[src/rtl/mdu_pkg.sv]
// Shared definitions for the HI/LO multiply/divide unit: op codes and FSM states.
package mdu_pkg;

  localparam logic [2:0] MDU_MULT  = 3'b000;
  localparam logic [2:0] MDU_MULTU = 3'b001;
  localparam logic [2:0] MDU_DIV   = 3'b010;
  localparam logic [2:0] MDU_DIVU  = 3'b011;
  localparam logic [2:0] MDU_MTHI  = 3'b100;
  localparam logic [2:0] MDU_MTLO  = 3'b101;

  typedef enum logic {
    MDU_IDLE = 1'b0,
    MDU_RUN  = 1'b1
  } mdu_state_t;

endpackage

[src/rtl/mdu_step.sv]
// One iteration of the MDU datapath on unsigned magnitudes.
// Multiply: {hi,lo} holds {partial, multiplier}; add b if lo[0], shift right.
// Divide:   {hi,lo} holds {remainder, dividend}; shift left, trial-subtract b.
module mdu_step #(
  parameter int WIDTH = 32
) (
  input  logic             div_mode,
  input  logic [WIDTH-1:0] hi_in,
  input  logic [WIDTH-1:0] lo_in,
  input  logic [WIDTH-1:0] b,
  output logic [WIDTH-1:0] hi_out,
  output logic [WIDTH-1:0] lo_out
);

  logic [WIDTH:0] sum;
  logic [WIDTH:0] trial;
  logic [WIDTH:0] diff;

  // Single shift-add or restoring-divide step; remainder < b keeps trial within WIDTH+1 bits.
  always_comb begin
    sum   = {1'b0, hi_in} + (lo_in[0] ? {1'b0, b} : '0);
    trial = {hi_in, lo_in[WIDTH-1]};
    diff  = trial - {1'b0, b};
    if (div_mode) begin
      if (!diff[WIDTH]) begin
        hi_out = diff[WIDTH-1:0];
        lo_out = {lo_in[WIDTH-2:0], 1'b1};
      end else begin
        hi_out = trial[WIDTH-1:0];
        lo_out = {lo_in[WIDTH-2:0], 1'b0};
      end
    end else begin
      hi_out = sum[WIDTH:1];
      lo_out = {sum[0], lo_in[WIDTH-1:1]};
    end
  end

endmodule

[src/rtl/mul_div_unit.sv]
// Multi-cycle HI/LO multiply/divide unit for the EX stage. One bit per cycle,
// WIDTH cycles per MULT*/DIV*, single-cycle MTHI/MTLO, flush squashes in-flight work.
module mul_div_unit
  import mdu_pkg::*;
#(
  parameter int WIDTH = 32
) (
  input  logic             clk,
  input  logic             reset,
  input  logic             start,
  input  logic [2:0]       op,
  input  logic [WIDTH-1:0] rs,
  input  logic [WIDTH-1:0] rt,
  input  logic             flush,
  output logic             busy,
  output logic             done,
  output logic [WIDTH-1:0] hi,
  output logic [WIDTH-1:0] lo
);

  localparam int CW = $clog2(WIDTH + 1);

  mdu_state_t       state;
  logic [CW-1:0]    cnt;
  logic [WIDTH-1:0] w_hi, w_lo, b_reg;
  logic             is_div, neg_q, neg_r, dz;

  logic             op_signed, a_neg, b_neg;
  logic [WIDTH-1:0] rs_mag, rt_mag;
  logic [WIDTH-1:0] s_hi, s_lo;
  logic [2*WIDTH-1:0] prod_fix;
  logic [WIDTH-1:0] quot_fix, rem_fix;

  // Operand sign/magnitude split and final sign fix-up of the last step's result.
  always_comb begin
    op_signed = (op == MDU_MULT) || (op == MDU_DIV);
    a_neg     = op_signed & rs[WIDTH-1];
    b_neg     = op_signed & rt[WIDTH-1];
    rs_mag    = a_neg ? -rs : rs;
    rt_mag    = b_neg ? -rt : rt;
    prod_fix  = neg_q ? -{s_hi, s_lo} : {s_hi, s_lo};
    // Divide by zero leaves |rs| in the remainder, so the remainder fix-up restores rs.
    quot_fix  = dz ? '1 : (neg_q ? -s_lo : s_lo);
    rem_fix   = neg_r ? -s_hi : s_hi;
  end

  mdu_step #(.WIDTH(WIDTH)) u_step (
    .div_mode (is_div),
    .hi_in    (w_hi),
    .lo_in    (w_lo),
    .b        (b_reg),
    .hi_out   (s_hi),
    .lo_out   (s_lo)
  );

  // Control FSM, iteration registers and architectural HI/LO.
  always_ff @(posedge clk) begin
    if (reset) begin
      state  <= MDU_IDLE;
      busy   <= 1'b0;
      done   <= 1'b0;
      hi     <= '0;
      lo     <= '0;
      cnt    <= '0;
      w_hi   <= '0;
      w_lo   <= '0;
      b_reg  <= '0;
      is_div <= 1'b0;
      neg_q  <= 1'b0;
      neg_r  <= 1'b0;
      dz     <= 1'b0;
    end else begin
      done <= 1'b0;
      case (state)
        MDU_IDLE: begin
          if (start && !flush) begin
            case (op)
              MDU_MTHI: hi <= rs;
              MDU_MTLO: lo <= rs;
              MDU_MULT, MDU_MULTU, MDU_DIV, MDU_DIVU: begin
                state  <= MDU_RUN;
                busy   <= 1'b1;
                cnt    <= CW'(WIDTH);
                is_div <= op[1];
                neg_q  <= a_neg ^ b_neg;
                neg_r  <= a_neg;
                dz     <= (rt == '0);
                w_hi   <= '0;
                w_lo   <= op[1] ? rs_mag : rt_mag;
                b_reg  <= op[1] ? rt_mag : rs_mag;
              end
              default: ;
            endcase
          end
        end
        MDU_RUN: begin
          if (flush) begin
            state <= MDU_IDLE;
            busy  <= 1'b0;
          end else if (cnt == CW'(1)) begin
            state <= MDU_IDLE;
            busy  <= 1'b0;
            done  <= 1'b1;
            if (is_div) begin
              hi <= rem_fix;
              lo <= quot_fix;
            end else begin
              {hi, lo} <= prod_fix;
            end
          end else begin
            w_hi <= s_hi;
            w_lo <= s_lo;
            cnt  <= cnt - CW'(1);
          end
        end
        default: state <= MDU_IDLE;
      endcase
    end
  end

endmodule
[config.mk]
export PLATFORM = asap7
export DESIGN_NAME = mul_div_unit
export DESIGN_NICKNAME = d
export VERILOG_FILES = /design/src/rtl/mdu_pkg.sv /design/src/rtl/mdu_step.sv /design/src/rtl/mul_div_unit.sv
export SDC_FILE = /design/constraint.sdc
export NUM_CORES = 1
export LEC_CHECK = 0
export BUFFER_PORTS_ARGS = -buffer_cell BUFx2_ASAP7_75t_R
export CORE_ASPECT_RATIO = 1.5
export CORE_MARGIN = 1.5
export CORE_UTILIZATION = 25
export CORNER = BC
export CTS_CLUSTER_SIZE = 12
export DETAILED_ROUTE_END_ITERATION = 7
export PLACE_DENSITY_LB_ADDON = 0.08
export SLEW_MARGIN = 20
export SYNTH_ARGS = -nofsm -noshare
export SYNTH_HDL_FRONTEND = slang
export SYNTH_SLANG_ARGS = --single-unit
[constraint.sdc]
# times in ps, capacitances in fF
create_clock -name clk -period 680 [get_ports clk]
set_input_delay 102 -clock clk [delete_from_list [all_inputs] [get_ports clk]]
set_output_delay 102 -clock clk [all_outputs]
set_load 2 [all_outputs]
# After elaboration in Yosys (flattened, before gate mapping)

Cells that the tools add are included.

Register bits: 173
Input port bits: 71
Word-level logic and storage cells: 102
Output and inout port bits: 66

$add $sub $neg: 8
Bitwise gates (word level): 4
Reduce and logical (&&, ||, !) cells: 12
Muxes and demuxes: 51
Eq/ne operators: 14

Operator list:

| operator                                               | number |
|---|---|
| 2-to-1 mux 32 bit                                      | 29 |
| case mux 32 bit (2 select lines)                       | 4 |
| negation 32 bit                                        | 4 |
| 2-to-1 mux 64 bit                                      | 1 |
| negation 64 bit                                        | 1 |
| adder 32 x 33 -> 33 bit                                | 1 |
| subtractor 33 x 32 -> 33 bit                           | 1 |
| logical NOT 32 bit                                     | 1 |
| 2-to-1 mux 6 bit                                       | 4 |
| case mux 6 bit (2 select lines)                        | 1 |
| AND reduction 4 bit                                    | 3 |
| 2-to-1 mux 1 bit                                       | 10 |
| inequality test 2 x 1 -> 1 bit (second input constant) | 4 |
| == test 3 x 2 -> 1 bit (second input constant)         | 2 |
| == test 3 bit (second input constant)                  | 2 |
| == test 6 x 1 -> 1 bit (second input constant)         | 1 |
| inequality test 2 bit (second input constant)          | 3 |
| AND reduction 3 bit                                    | 2 |
| subtractor 6 x 1 -> 6 bit (second input constant)      | 1 |
| case mux 1 bit (2 select lines)                        | 2 |
| OR reduction 4 bit                                     | 1 |
| == test 3 x 1 -> 1 bit (second input constant)         | 1 |
| logical NOT 3 bit                                      | 1 |
| inequality test 3 x 2 -> 1 bit (second input constant) | 1 |
| 7 further kinds                                        | 8 |

# Logic depth before layout (Yosys ltp)

Gate-level depths: netlist of the first run.

Depth in word-level cells: 10
Depth in mapped cells: 23
Depth with buffers taken out: 17

# By module

A second synthesis of the first run with hierarchy kept.

Cell total of the unflattened synthesis: 2652
Area, all modules: 299.809 sq um

Modules (own cells, without submodules):

| module       | cells each | seq. area each (sq um) | times used | area an instance (sq um) |
|---|---|---|---|---|
| mul_div_unit | 1614       | 50.447                 | 1          | 188.505 |
| mdu_step     | 1038       | 0.000                  | 1          | 111.304 |

# Least setup slack after synthesis of the first run

OpenSTA, ideal clock, no wires.

Path kind: register to register
From: reg w_lo[0]
To: reg hi[31]
Period minus slack after synthesis: 567.7 ps
Required time: 669.9 ps
Setup time: 10.1 ps
Slack: 112.3 ps
Arrival time: 557.6 ps
Buffers on the path: 6
Cell stages (with the launch flop): 24
Path through: DFFHQNx1 -> BUFx2 -> BUFx2 -> BUFx2 -> BUFx2 -> BUFx2 -> BUFx2 -> OR2x2 -> FAx1 -> INVx1 -> OR4x1 -> OA21x2 -> AND3x1 -> OA211x2 -> OR4x1 -> AO21x1 -> AND4x1 -> AO211x2 -> OR4x1 -> NOR2x1 -> AND5x1 -> OA21x2 -> XNOR2x2 -> OA211x2

Word-level cells in the longest chain between the ends: 9
Elaborated cells on any way between the ends: 12
Those cells by class: add/sub (3); mux (9)

Ends and longest elaborated chain:

| item                                                   | line                                   | source |
|---|---|---|
| start, declared                                        | mul_div_unit.sv:25                     | `logic [WIDTH-1:0] w_hi, w_lo, b_reg;` |
| start signal, assigned                                 | mul_div_unit.sv:89                     | `w_lo <= op[1] ? rs_mag : rt_mag;` |
| start signal, assigned                                 | mul_div_unit.sv:112                    | `w_lo <= s_lo;` |
| 2-to-1 mux 32 bit                                      | mdu_step.sv:21                         | `sum = {1'b0, hi_in} + (lo_in[0] ? {1'b0, b} : '0);` |
| adder 32 x 33 -> 33 bit                                | mdu_step.sv:21                         |  |
| 2-to-1 mux 32 bit                                      | mdu_step.sv:24                         | `if (div_mode) begin` |
| negation 64 bit or negation 32 bit (tied branches)     | mul_div_unit.sv:41, mul_div_unit.sv:44 |  |
| 2-to-1 mux 64 bit or 2-to-1 mux 32 bit (tied branches) | mul_div_unit.sv:41, mul_div_unit.sv:44 |  |
| 2-to-1 mux 32 bit (*)                                  | mul_div_unit.sv:104                    | `if (is_div) begin` |
| 2-to-1 mux 32 bit (*)                                  | mul_div_unit.sv:100                    | `end else if (cnt == CW'(1)) begin` |
| 2-to-1 mux 32 bit (*)                                  | mul_div_unit.sv:97                     | `if (flush) begin` |
| case mux 32 bit (2 select lines) (*)                   | mul_div_unit.sv:74                     | `case (state)` |
| end signal, assigned                                   | mul_div_unit.sv:78                     | `MDU_MTHI: hi <= rs;` |
| end signal, assigned                                   | mul_div_unit.sv:105                    | `hi <= rem_fix;` |
| end signal, assigned                                   | mul_div_unit.sv:108                    | `{hi, lo} <= prod_fix;` |
| end, declared                                          | mul_div_unit.sv:17                     | `output logic [WIDTH-1:0] hi,` |

Every way passes the cells marked *; elsewhere a longest branch is shown, timed or not. The select of a mux whose other input is x is not followed.
A chain may end at the register's enable or synchronous reset.

# Final worst setup path of the first run

From: reg w_hi[11]
To: reg hi[16]

Word-level cells in the longest chain between the ends: 9
Elaborated cells on any way between the ends: 14
Those cells by class: add/sub (4); mux (10)

Ends and longest elaborated chain:

| item                                                   | line                                   | source |
|---|---|---|
| start, declared                                        | mul_div_unit.sv:25                     |  |
| start signal, assigned                                 | mul_div_unit.sv:111                    | `w_hi <= s_hi;` |
| subtractor 33 x 32 -> 33 bit                           | mdu_step.sv:23                         | `diff = trial - {1'b0, b};` |
| 2-to-1 mux 1 bit or 2-to-1 mux 32 bit (tied branches)  | mdu_step.sv:25                         | `if (!diff[WIDTH]) begin` |
| 2-to-1 mux 32 bit                                      | mdu_step.sv:24                         |  |
| negation 64 bit or negation 32 bit (tied branches)     | mul_div_unit.sv:41, mul_div_unit.sv:44 |  |
| 2-to-1 mux 64 bit or 2-to-1 mux 32 bit (tied branches) | mul_div_unit.sv:41, mul_div_unit.sv:44 |  |
| 2-to-1 mux 32 bit (*)                                  | mul_div_unit.sv:104                    |  |
| 2-to-1 mux 32 bit (*)                                  | mul_div_unit.sv:100                    |  |
| 2-to-1 mux 32 bit (*)                                  | mul_div_unit.sv:97                     |  |
| case mux 32 bit (2 select lines) (*)                   | mul_div_unit.sv:74                     |  |

Marks and branches as above.

==> tab_implementation.tex, run 1 <==
\begin{tabular}{lr}
\hline
Metric & Value \\
\hline
\multicolumn{2}{l}{\textbf{Timing}} \\
RSZ-0062 raised after global routing & false \\
Rel. slew slack & 39.0\% \\
Final count of negative-setup-slack endpoints & 0 \\
Share of the clock period used by the worst path after layout & 86.3\% \\
Min Hold Slack & 40.8 ps \\
Highest clock rate & 1700 MHz \\
Hold Fails Final Rpt & 0 \\
Count of final max-slew check failures & 0 \\
Clk\_skew & 15.1 ps \\
Setup TNS & 0 ps \\
Worst Tran Pin Value & 195 ps \\
Minimum period implied by the final worst setup slack & 587 ps \\
\multicolumn{2}{l}{\textbf{Finish}} \\
Number of nets at the end of the flow & 2605 \\
Antenna Cells & 0 \\
Fraction of layout instances using a drive strength above 1 & 42.4\% \\
Layout-stage area growth over the synthesis result & 6.28\% \\
Fin cells & 2933 \\
Final Instance Area & 313 sq um \\
\multicolumn{2}{l}{\textbf{Power}} \\
Power Density & 4550 nW/um\^{}2 \\
Sequential group share of total power & 30.7\% \\
Net switching power of the design & 0.498 mW \\
Cell internal power dissipation & 0.927 mW \\
Lkg Pwr & 222 nW \\
Total power after layout & 1.43 mW \\
Fraction of power spent switching nets & 35.0\% \\
Relative contribution of combinational cells to total power & 34.5\% \\
Clock Power Share & 34.8\% \\
Worst supply voltage drop on vdd & 2320 uV \\
\multicolumn{2}{l}{\textbf{Route}} \\
Remaining design rule violation count & 0 \\
Number of nets with antenna violations after detailed routing & 0 \\
M4 WL & 623 um \\
DRT M2 WL & 4.17 mm \\
Routed vias & 24700 \\
Via density per instance & 8.44 \\
Number of DRC markers after the initial detailed-route iteration & 496 \\
Total iterations of the first detailed-routing run & 4 \\
WL per Instance & 4.00 um \\
Routed Wire Length & 11.7 mm \\
M3 layer wire length in the routed design & 6.57 mm \\
\multicolumn{2}{l}{\textbf{CTS}} \\
Hold-fix buffer count after cts & 0 \\
H-Tree Level Count & 4 \\
Max clock buf depth & 2 \\
Root buf cell & BUFx8\_ASAP7\_75t\_R \\
TritonCTS clock tree & built \\
Clock insertion delay at the later pin of the skew report & 73 ps \\
Post-CTS Setup Repair Bufs & 0 \\
TritonCTS Buffers & 17 \\
Clk slew on worst S/H paths & 14 ps \\
Gates resized, CTS repair & 0 \\
Sinks on the clock net & 173 \\
\multicolumn{2}{l}{\textbf{Die}} \\
Width of the die & 31.0 um \\
Die extent in y & 45.0 um \\
Effective utilization at floorplan & 25.2\% \\
I/O pin count & 137 \\
Die outline area & 1400 sq um \\
Floorplan core area & 1170 sq um \\
Total number of placement rows & 155 \\
\multicolumn{2}{l}{\textbf{Synth}} \\
Area contributors post-synth & DFFHQNx1\_ASAP7\_75t\_R, XNOR2x2\_ASAP7\_75t\_R, OA21x2\_ASAP7\_75t\_R \\
Net Count, Synth & 2620 \\
Mapped cell area & 295 sq um \\
Synth async-reset ratio & 0\% \\
Top-area cell type share of the netlist area & 17.1\% \\
Synthesized area per cell & 0.116 sq um \\
Commonest cells post-synth & INVx1\_ASAP7\_75t\_R, OA21x2\_ASAP7\_75t\_R, BUFx2\_ASAP7\_75t\_R \\
Cell with the most instances after synthesis & INVx1\_ASAP7\_75t\_R \\
Yosys warning count & 1 \\
Gate count of the mapped netlist & 2547 \\
Register area share after synthesis & 17.1\% \\
Predominant post-synthesis flop cell & DFFHQNx1\_ASAP7\_75t\_R \\
Area leader, netlist & DFFHQNx1\_ASAP7\_75t\_R \\
Synth Register Bits & 173 \\
Synth cell types & 47 \\
\multicolumn{2}{l}{\textbf{Critical path}} \\
Crit-path cells & XNOR2x2 > AND2x2 > OR5x1 > OA211x2 > NAND3x1 > OR2x2 > AO211x2 > OA21x2 > OA31x2 > AND5x1 > AND3x1 > OA222x2 > XNOR2x2 > OA211x2 > AOI211x1 \\
Crit Path Class & flop to flop \\
Worst-path maximum fanout & 26 \\
Worst Path Arrival & 639 ps \\
Crit. End Element & flop \\
CP required & 732 ps \\
Slowest cell delay on critical path & 71 ps \\
Critical Path Start Type & flop \\
Critical-path cell with the highest stage delay & DFFHQNx1\_ASAP7\_75t\_R \\
\multicolumn{2}{l}{\textbf{Placed design}} \\
Final weighted congestion of routability-driven global placement & 0.603 \\
Dpl hpwl & 9.19 mm \\
Cell Area, Placed & 304 sq um \\
Count of input and output buffers & 136 \\
Placed cells & 2900 \\
\multicolumn{2}{l}{\textbf{Worst hold path}} \\
Class of the tightest hold or removal check & flop to flop \\
\multicolumn{2}{l}{\textbf{Global route}} \\
Global-route usage over all layers & 9.74\% \\
First-pass GRT wire length & 15.9 mm \\
Largest net degree at the start of global routing & 86 \\
Via count of the first global-routing pass & 21700 \\
Remaining global-route overflow & 0 \\
\multicolumn{2}{l}{\textbf{Outcome}} \\
Status & complete, no violations \\
\multicolumn{2}{l}{\textbf{Flow run}} \\
Number of maximum-capacitance constraint violations & 0 \\
\hline
\end{tabular}
-- logic make-up (layout without fill, tap and decap cells) --
logic type      Yosys count  after routing  share of synthesized area, %
buf+inv                 425            423                          8.43
xor+xnor                225            225                          12.2
compound gates          792            792                          32.3
flops                   173            173                          17.1
simple gates            889            889                          27.9
fa+ha+maj                43             43                          1.96
-- worst max-delay path: cells and delay by family (launching register included) --
| family | cells | cell delay [ps] |
|---|---|---|
| AO/OA/AOI/OAI | 7 | 227 |
| XOR/XNOR | 2 | 65 |
| AND/OR/NAND/NOR | 6 | 174 |
| flip-flops | 1 | 71 |
-- layer usage --
| layer | GRT usage (%) | part of all wire (%) |
|---|---|---|
| M2 | 19.0 | 35 |
| M3 | 23.1 | 56 |
| M4 | 2.04 | 5.3 |
| M5 | 2.40 | 3.3 |
| M6 | 0 | 0.017 |
| M7 | 0 | 0 |
-- power groups by stage --
stage	clock (mW)	sequential (mW)	combinational, mW
2_1_floorplan	0	0.432	0.417
3_3_place_gp	0	0.449	0.492
3_5_place_dp	0	0.449	0.490
4_1_cts	0.504	0.437	0.492
5_1_grt	0.515	0.438	0.510
6_report	0.496	0.437	0.492
-- final timing paths --
check | start | endpoint | slack [ps] | depth (start not counted)
setup / recovery | w_hi[11]$_SDFFE_PP0P_ | hi[16]$_SDFFE_PP0P_ | 93 | 15
hold / removal | hi[9]$_SDFFE_PP0P_ | hi[9]$_SDFFE_PP0P_ | 41 | 1
setup reg to reg | w_hi[11]$_SDFFE_PP0P_ | hi[16]$_SDFFE_PP0P_ | 93 | 15
hold reg to reg | hi[9]$_SDFFE_PP0P_ | hi[9]$_SDFFE_PP0P_ | 41 | 1
-- metrics by stage --
stage / utilization (%) / setup WS (ps)
detailed placement: 26.0 / 110
finish: 26.8 / 93.1
global placement: 26.0 / 111
floorplan: - / 112
global route: 26.8 / 90.8
CTS: 26.7 / 107
-- cell usage in the layout, fill, tap and decap left out, types with 4 or more instances in the layout --
cell,count
BUFx6f_ASAP7_75t_R,7
AOI211x1_ASAP7_75t_R,36
OR4x1_ASAP7_75t_R,45
OR3x1_ASAP7_75t_R,146
AOI22x1_ASAP7_75t_R,13
AO211x2_ASAP7_75t_R,12
NAND2x1_ASAP7_75t_R,151
INVx1_ASAP7_75t_R,222
AO21x1_ASAP7_75t_R,178
BUFx2_ASAP7_75t_R,135
AO221x1_ASAP7_75t_R,62
AOI21x1_ASAP7_75t_R,38
BUFx16f_ASAP7_75t_R,17
MAJx2_ASAP7_75t_R,41
NOR2x1_ASAP7_75t_R,101
AND4x1_ASAP7_75t_R,48
OA22x2_ASAP7_75t_R,11
NOR3x1_ASAP7_75t_R,12
AND2x2_ASAP7_75t_R,162
OA31x2_ASAP7_75t_R,25
XOR2x2_ASAP7_75t_R,48
OR5x1_ASAP7_75t_R,14
OAI21x1_ASAP7_75t_R,57
OR2x2_ASAP7_75t_R,81
AO32x1_ASAP7_75t_R,15
AND5x1_ASAP7_75t_R,21
OA211x2_ASAP7_75t_R,109
AO22x1_ASAP7_75t_R,22
NAND3x1_ASAP7_75t_R,13
AND3x1_ASAP7_75t_R,92
OAI22x1_ASAP7_75t_R,6
DFFHQNx1_ASAP7_75t_R,170
OA21x2_ASAP7_75t_R,187
AO31x2_ASAP7_75t_R,9
BUFx3_ASAP7_75t_R,21
INVx5_ASAP7_75t_R,4
XNOR2x2_ASAP7_75t_R,177
-- layout make-up --
class                      count  area (sq um)
tap                          388          11.3
multi-input combinational   1949           219
timing repair buffer         165          13.3
clock buffer                  20          6.30
clock inverter                12          2.41
inverter                     226          9.96
sequential                   173          50.5
fill                        5504           857
No activity file was read; power rests on OpenSTA's default activity.
==> run 2: changes to the inputs <==
--- a/config.mk
+++ b/config.mk
@@ -10,6 +10,7 @@
 export CORE_MARGIN = 1.5
 export CORE_UTILIZATION = 25
 export CORNER = BC
+export CTS_BUF_LIST = BUFx4_ASAP7_75t_R BUFx8_ASAP7_75t_R
 export CTS_CLUSTER_SIZE = 12
 export DETAILED_ROUTE_END_ITERATION = 7
 export PLACE_DENSITY_LB_ADDON = 0.08
==> run 2 against run 1 <==
Total power shrank 12%. Hold slack gained 0.097 ps. Final cell count is the same. Routed wire length is essentially flat.
==> tab_implementation.tex, run 2 (synthesized netlist as in run 1, its figures left out) <==
\begin{tabular}{lr}
\hline
Metric & Value \\
\hline
\multicolumn{2}{l}{\textbf{CTS}} \\
H-Tree Level Count & 4 \\
Post-CTS Setup Repair Bufs & 0 \\
Gates resized, CTS repair & 0 \\
Clk slew on worst S/H paths & 17 ps \\
Clock insertion delay at the later pin of the skew report & 60 ps \\
Max clock buf depth & 2 \\
Root buf cell & BUFx8\_ASAP7\_75t\_R \\
TritonCTS Buffers & 17 \\
Hold-fix buffer count after cts & 0 \\
TritonCTS clock tree & built \\
Sinks on the clock net & 173 \\
\multicolumn{2}{l}{\textbf{Power}} \\
Sequential group share of total power & 34.9\% \\
Net switching power of the design & 0.473 mW \\
Fraction of power spent switching nets & 37.8\% \\
Lkg Pwr & 219 nW \\
Power Density & 4030 nW/um\^{}2 \\
Clock Power Share & 25.8\% \\
Worst supply voltage drop on vdd & 1370 uV \\
Relative contribution of combinational cells to total power & 39.3\% \\
Cell internal power dissipation & 0.777 mW \\
\multicolumn{2}{l}{\textbf{Critical path}} \\
Buffering stage count on the worst path with inverters included & 0 \\
Crit-path cells & XNOR2x2 > AND2x2 > OR5x1 > OA211x2 > NAND3x1 > OR2x2 > AO211x2 > OA21x2 > OA31x2 > AND5x1 > AND3x1 > OA222x2 > XNOR2x2 > OA211x2 > AOI211x1 \\
Reg2reg start & w\_hi[11]\$\_SDFFE\_PP0P\_ \\
Kind of cell adding the most delay to the critical path & compound AO/OA/AOI/OAI gates \\
Crit Path Class & flop to flop \\
Critical-path cell with the highest stage delay & DFFHQNx1\_ASAP7\_75t\_R \\
Slowest cell delay on critical path & 73 ps \\
Register-to-register setup slack & 101 ps \\
Critical Path Start Type & flop \\
Capture instance of the worst register-to-register path & hi[16]\$\_SDFFE\_PP0P\_ \\
CP required & 726 ps \\
Worst Path Arrival & 625 ps \\
Worst-path maximum fanout & 26 \\
Crit. End Element & flop \\
Worst Reg2Reg Path Length in Cells & 15 \\
\multicolumn{2}{l}{\textbf{Timing}} \\
Worst Tran Pin Value & 202 ps \\
Final setup margin & 101 ps \\
Highest clock rate & 1730 MHz \\
Clk\_skew & 8.00 ps \\
Rel. slew slack & 37.0\% \\
Hold Fails Final Rpt & 0 \\
RSZ-0062 raised after global routing & false \\
Count of final max-slew check failures & 0 \\
Final count of negative-setup-slack endpoints & 0 \\
Share of the clock period used by the worst path after layout & 85.2\% \\
Min Hold Slack & 40.9 ps \\
Minimum period implied by the final worst setup slack & 579 ps \\
Setup TNS & 0 ps \\
\multicolumn{2}{l}{\textbf{Die}} \\
Die outline area & 1400 sq um \\
Floorplan core area & 1170 sq um \\
Total number of placement rows & 155 \\
Width of the die & 31.0 um \\
Die extent in y & 45.0 um \\
I/O pin count & 137 \\
Effective utilization at floorplan & 25.2\% \\
\multicolumn{2}{l}{\textbf{Placed design}} \\
Count of input and output buffers & 136 \\
Minimum setup slack after placement & 110 ps \\
Dpl hpwl & 9.19 mm \\
Final weighted congestion of routability-driven global placement & 0.603 \\
\multicolumn{2}{l}{\textbf{Route}} \\
Total iterations of the first detailed-routing run & 4 \\
Remaining design rule violation count & 0 \\
Number of DRC markers after the initial detailed-route iteration & 511 \\
Routed Wire Length & 11.7 mm \\
Routed vias & 24800 \\
WL per Instance & 4.00 um \\
Number of nets with antenna violations after detailed routing & 0 \\
Via density per instance & 8.46 \\
\multicolumn{2}{l}{\textbf{Worst hold path}} \\
Class of the tightest hold or removal check & flop to flop \\
Hold Path Cell Cnt & 1 \\
Hold path endpoint & hi[9]\$\_SDFFE\_PP0P\_ \\
Hold Path Origin & hi[9]\$\_SDFFE\_PP0P\_ \\
\multicolumn{2}{l}{\textbf{Global route}} \\
Via count of the first global-routing pass & 21800 \\
First-pass GRT wire length & 15.9 mm \\
Global-route usage over all layers & 9.74\% \\
Largest net degree at the start of global routing & 86 \\
Remaining global-route overflow & 0 \\
\multicolumn{2}{l}{\textbf{Flow run}} \\
Number of maximum-capacitance constraint violations & 0 \\
\multicolumn{2}{l}{\textbf{Finish}} \\
Number of nets at the end of the flow & 2605 \\
Fraction of layout instances using a drive strength above 1 & 42.4\% \\
Most frequent standard cell in the layout excluding fill and tap cells & INVx1\_ASAP7\_75t\_R \\
Layout-stage area growth over the synthesis result & 5.27\% \\
Antenna Cells & 0 \\
Top library cells by usage in the layout, fill and taps aside & INVx1\_ASAP7\_75t\_R, OA21x2\_ASAP7\_75t\_R, AO21x1\_ASAP7\_75t\_R \\
\multicolumn{2}{l}{\textbf{Outcome}} \\
Status & complete, no violations \\
\hline
\end{tabular}
run 2: cell count changes in the layout (fill, tap and decap cells not counted), sizes merged:
cell,before,now
BUF,185,183
INV,233,235
run 2: layout make-up:
type	instances	area [sq um]
sequential	173	50.5
tap	388	11.3
clock inverter	14	2.58
inverter	226	9.96
fill	5514	860
timing repair buffer	165	13.3
multi-input combinational	1949	219
clock buffer	18	3.15
run 2: power by group through the flow:
| stage | Combinational, mW | Sequential (mW) | Clock (mW) |
|---|---|---|---|
| finish | 0.492 | 0.436 | 0.322 |
| global route | 0.510 | 0.437 | 0.341 |
| CTS | 0.492 | 0.436 | 0.330 |
| detailed placement | 0.490 | 0.449 | 0 |
| global placement | 0.492 | 0.449 | 0 |
| floorplan | 0.417 | 0.432 | 0 |
run 2: worst register-to-register path, delay by kind of cell, from the launching register on:
family | cells | stage delay (ps)
and+or+nand+nor | 6 | 182
DFF | 1 | 73
xor gates and xnor gates | 2 | 68
AOI/OAI and AO/OA | 7 | 243
run 2: metal layers:
| metal | vias up | global-route usage [%] | routed length (um) |
|---|---|---|---|
| M5 | 2 | 2.41 | 389 |
| M2 | 14400 | 18.9 | 4140 |
| M4 | 152 | 2.04 | 641 |
| M3 | 1272 | 23.1 | 6570 |
| M7 | - | 0.0157 | 2 |
| M6 | 2 | 0 | 0 |
| M1 | 9013 | - | - |
run 2: per-stage QoR:
step	utilization (%)	power, mW	std cells	instance area [sq um]
detailed placement	26.0	0.939	2900	304
floorplan	-	0.850	2547	295
global route	26.5	1.29	2933	310
finish	26.5	1.25	2933	310
CTS	26.5	1.26	2932	310
global placement	26.0	0.941	2899	304
run 2: worst max path at each step:
| stage | startpoint | cells past startpoint | slack [ps] | endpoint |
|---|---|---|---|---|
| after floorplan | w_lo[0]$_SDFFE_PP0P_ | 23 | 112 | hi[31]$_SDFFE_PP0P_ |
| after global routing | w_hi[11]$_SDFFE_PP0P_ | 15 | 94 | hi[16]$_SDFFE_PP0P_ |
| after detailed placement | rt[0] | 16 | 110 | w_lo[30]$_SDFFE_PP0P_ |
| final | w_hi[11]$_SDFFE_PP0P_ | 15 | 101 | hi[16]$_SDFFE_PP0P_ |
| after CTS | w_hi[11]$_SDFFE_PP0P_ | 15 | 113 | hi[16]$_SDFFE_PP0P_ |
| after global placement | rt[0] | 16 | 111 | w_lo[30]$_SDFFE_PP0P_ |
==> run 3: changes to the inputs <==
--- a/config.mk
+++ b/config.mk
@@ -13,6 +13,7 @@
 export CTS_BUF_LIST = BUFx4_ASAP7_75t_R BUFx8_ASAP7_75t_R
 export CTS_CLUSTER_SIZE = 12
 export DETAILED_ROUTE_END_ITERATION = 7
+export MAX_ROUTING_LAYER = M5
 export PLACE_DENSITY_LB_ADDON = 0.08
 export SLEW_MARGIN = 20
 export SYNTH_ARGS = -nofsm -noshare
==> run 3 against run 2 <==
Count of clock-buffer cells in the layout unchanged. Clock skew increased by 1.3 ps. Worst setup slack improved by 5.5 ps. Largest power group unchanged. Die area unchanged. Global-route usage increased by 3.0 points. Critical path type unchanged. Critical endpoint unchanged.
==> tab_implementation.tex, run 3 (synthesized netlist as in run 1, its figures left out) <==
\begin{tabular}{lr}
\hline
Metric & Value \\
\hline
\multicolumn{2}{l}{\textbf{Timing}} \\
Share of the clock period used by the worst path after layout & 84.4\% \\
Highest clock rate & 1740 MHz \\
Minimum period implied by the final worst setup slack & 574 ps \\
Clk\_skew & 9.32 ps \\
Hold Fails Final Rpt & 0 \\
Final setup margin & 106 ps \\
Setup TNS & 0 ps \\
Count of final max-slew check failures & 0 \\
Final count of negative-setup-slack endpoints & 0 \\
Min Hold Slack & 41.0 ps \\
Rel. slew slack & 36.3\% \\
Worst Tran Pin Value & 204 ps \\
RSZ-0062 raised after global routing & false \\
\multicolumn{2}{l}{\textbf{Flow run}} \\
Number of maximum-capacitance constraint violations & 0 \\
\multicolumn{2}{l}{\textbf{CTS}} \\
TritonCTS Buffers & 17 \\
Post-CTS Setup Repair Bufs & 0 \\
Gates resized, CTS repair & 0 \\
Clk slew on worst S/H paths & 16 ps \\
Sinks on the clock net & 173 \\
Max clock buf depth & 2 \\
TritonCTS clock tree & built \\
Hold-fix buffer count after cts & 0 \\
Clock insertion delay at the later pin of the skew report & 60 ps \\
Root buf cell & BUFx8\_ASAP7\_75t\_R \\
H-Tree Level Count & 4 \\
\multicolumn{2}{l}{\textbf{Global route}} \\
First-pass GRT wire length & 16.0 mm \\
Largest net degree at the start of global routing & 86 \\
Remaining global-route overflow & 0 \\
Global-route usage over all layers & 12.7\% \\
Via count of the first global-routing pass & 22000 \\
\multicolumn{2}{l}{\textbf{Route}} \\
Via density per instance & 8.42 \\
Routed vias & 24700 \\
Total iterations of the first detailed-routing run & 4 \\
WL per Instance & 4.01 um \\
Routed Wire Length & 11.8 mm \\
Number of nets with antenna violations after detailed routing & 0 \\
Remaining design rule violation count & 0 \\
Number of DRC markers after the initial detailed-route iteration & 459 \\
\multicolumn{2}{l}{\textbf{Outcome}} \\
Status & complete, no violations \\
\multicolumn{2}{l}{\textbf{Worst hold path}} \\
Class of the tightest hold or removal check & flop to flop \\
\multicolumn{2}{l}{\textbf{Finish}} \\
Layout-stage area growth over the synthesis result & 5.30\% \\
Area taken by multi-input logic gates & 219 sq um \\
Fraction of layout instances using a drive strength above 1 & 42.4\% \\
Layout filler cell count & 5605 \\
Antenna Cells & 0 \\
Final Instance Area & 310 sq um \\
Number of nets at the end of the flow & 2605 \\
Top library cells by usage in the layout, fill and taps aside & INVx1\_ASAP7\_75t\_R, OA21x2\_ASAP7\_75t\_R, AO21x1\_ASAP7\_75t\_R \\
Register cell area after layout & 50.5 sq um \\
Most frequent standard cell in the layout excluding fill and tap cells & INVx1\_ASAP7\_75t\_R \\
\multicolumn{2}{l}{\textbf{Die}} \\
Die outline area & 1400 sq um \\
Total number of placement rows & 155 \\
Width of the die & 31.0 um \\
Effective utilization at floorplan & 25.2\% \\
I/O pin count & 137 \\
Floorplan core area & 1170 sq um \\
Die extent in y & 45.0 um \\
\multicolumn{2}{l}{\textbf{Critical path}} \\
Worst Path Arrival & 619 ps \\
Critical Path Start Type & flop \\
Crit Path Class & flop to flop \\
Register-to-register setup slack & 106 ps \\
Crit. End Element & flop \\
Worst-path maximum fanout & 26 \\
CP required & 725 ps \\
\multicolumn{2}{l}{\textbf{Placed design}} \\
Final weighted congestion of routability-driven global placement & 0.684 \\
Cell Area, Placed & 304 sq um \\
Count of input and output buffers & 136 \\
Minimum setup slack after placement & 110 ps \\
Dpl hpwl & 9.21 mm \\
\multicolumn{2}{l}{\textbf{Power}} \\
Worst supply voltage drop on vdd & 1670 uV \\
Lkg Pwr & 219 nW \\
Power Density & 4020 nW/um\^{}2 \\
\hline
\end{tabular}
==> run 3: layout make-up <==
class                           instances  share of cell area, %
Clock buffer                           18                  0.991
Clock inverter                         14                  0.888
Inverter                              226                   3.21
Multi-Input combinational cell       1949                   70.7
Sequential cell                       173                   16.3
Tap cell                              388                   3.65
Timing Repair Buffer                  165                   4.27
==> run 3: metal layers <==
layer  track usage (%)  vias up  routed length (um)
M4                1.73      150                 517
M6                   -        0                   0
M1                   -     9013                   -
M3                22.8     1068                6470
M7                   -        -                   0
M5                2.94        0                 484
M2                19.4    14500                4290
==> run 3: final timing paths <==
check,from,end,depth (start not counted)
max,w_hi[11]$_SDFFE_PP0P_,hi[16]$_SDFFE_PP0P_,15
min,lo[29]$_SDFFE_PP0P_,lo[29]$_SDFFE_PP0P_,1
max reg2reg,w_hi[11]$_SDFFE_PP0P_,hi[16]$_SDFFE_PP0P_,15
min reg2reg,lo[29]$_SDFFE_PP0P_,lo[29]$_SDFFE_PP0P_,1
==> run 3: stage by stage <==
stage / power, mW / instances / util [%]
3_5_place_dp: 0.940 / 2900 / 26.0
5_1_grt: 1.29 / 2933 / 26.5
3_3_place_gp: 0.942 / 2899 / 26.0
6_report: 1.25 / 2933 / 26.5
4_1_cts: 1.26 / 2932 / 26.5
2_1_floorplan: 0.850 / 2547 / -
==> run 3: power breakdown <==
part           total, mW  leakage (nW)  internal, mW  switching, mW
Combinational      0.493           187         0.231          0.262
Clock              0.320          3.90         0.134          0.185
Sequential         0.435          28.5         0.408         0.0269
==> run 3: critical path: stages, from the launching register on <==
cell	delay, ps
DFFHQNx1_ASAP7_75t_R	73
XNOR2x2_ASAP7_75t_R	40
AND2x2_ASAP7_75t_R	21
OR5x1_ASAP7_75t_R	32
OA211x2_ASAP7_75t_R	35
NAND3x1_ASAP7_75t_R	15
OR2x2_ASAP7_75t_R	28
AO211x2_ASAP7_75t_R	65
OA21x2_ASAP7_75t_R	32
OA31x2_ASAP7_75t_R	29
AND5x1_ASAP7_75t_R	47
AND3x1_ASAP7_75t_R	29
OA222x2_ASAP7_75t_R	29
XNOR2x2_ASAP7_75t_R	25
OA211x2_ASAP7_75t_R	22
AOI211x1_ASAP7_75t_R	11
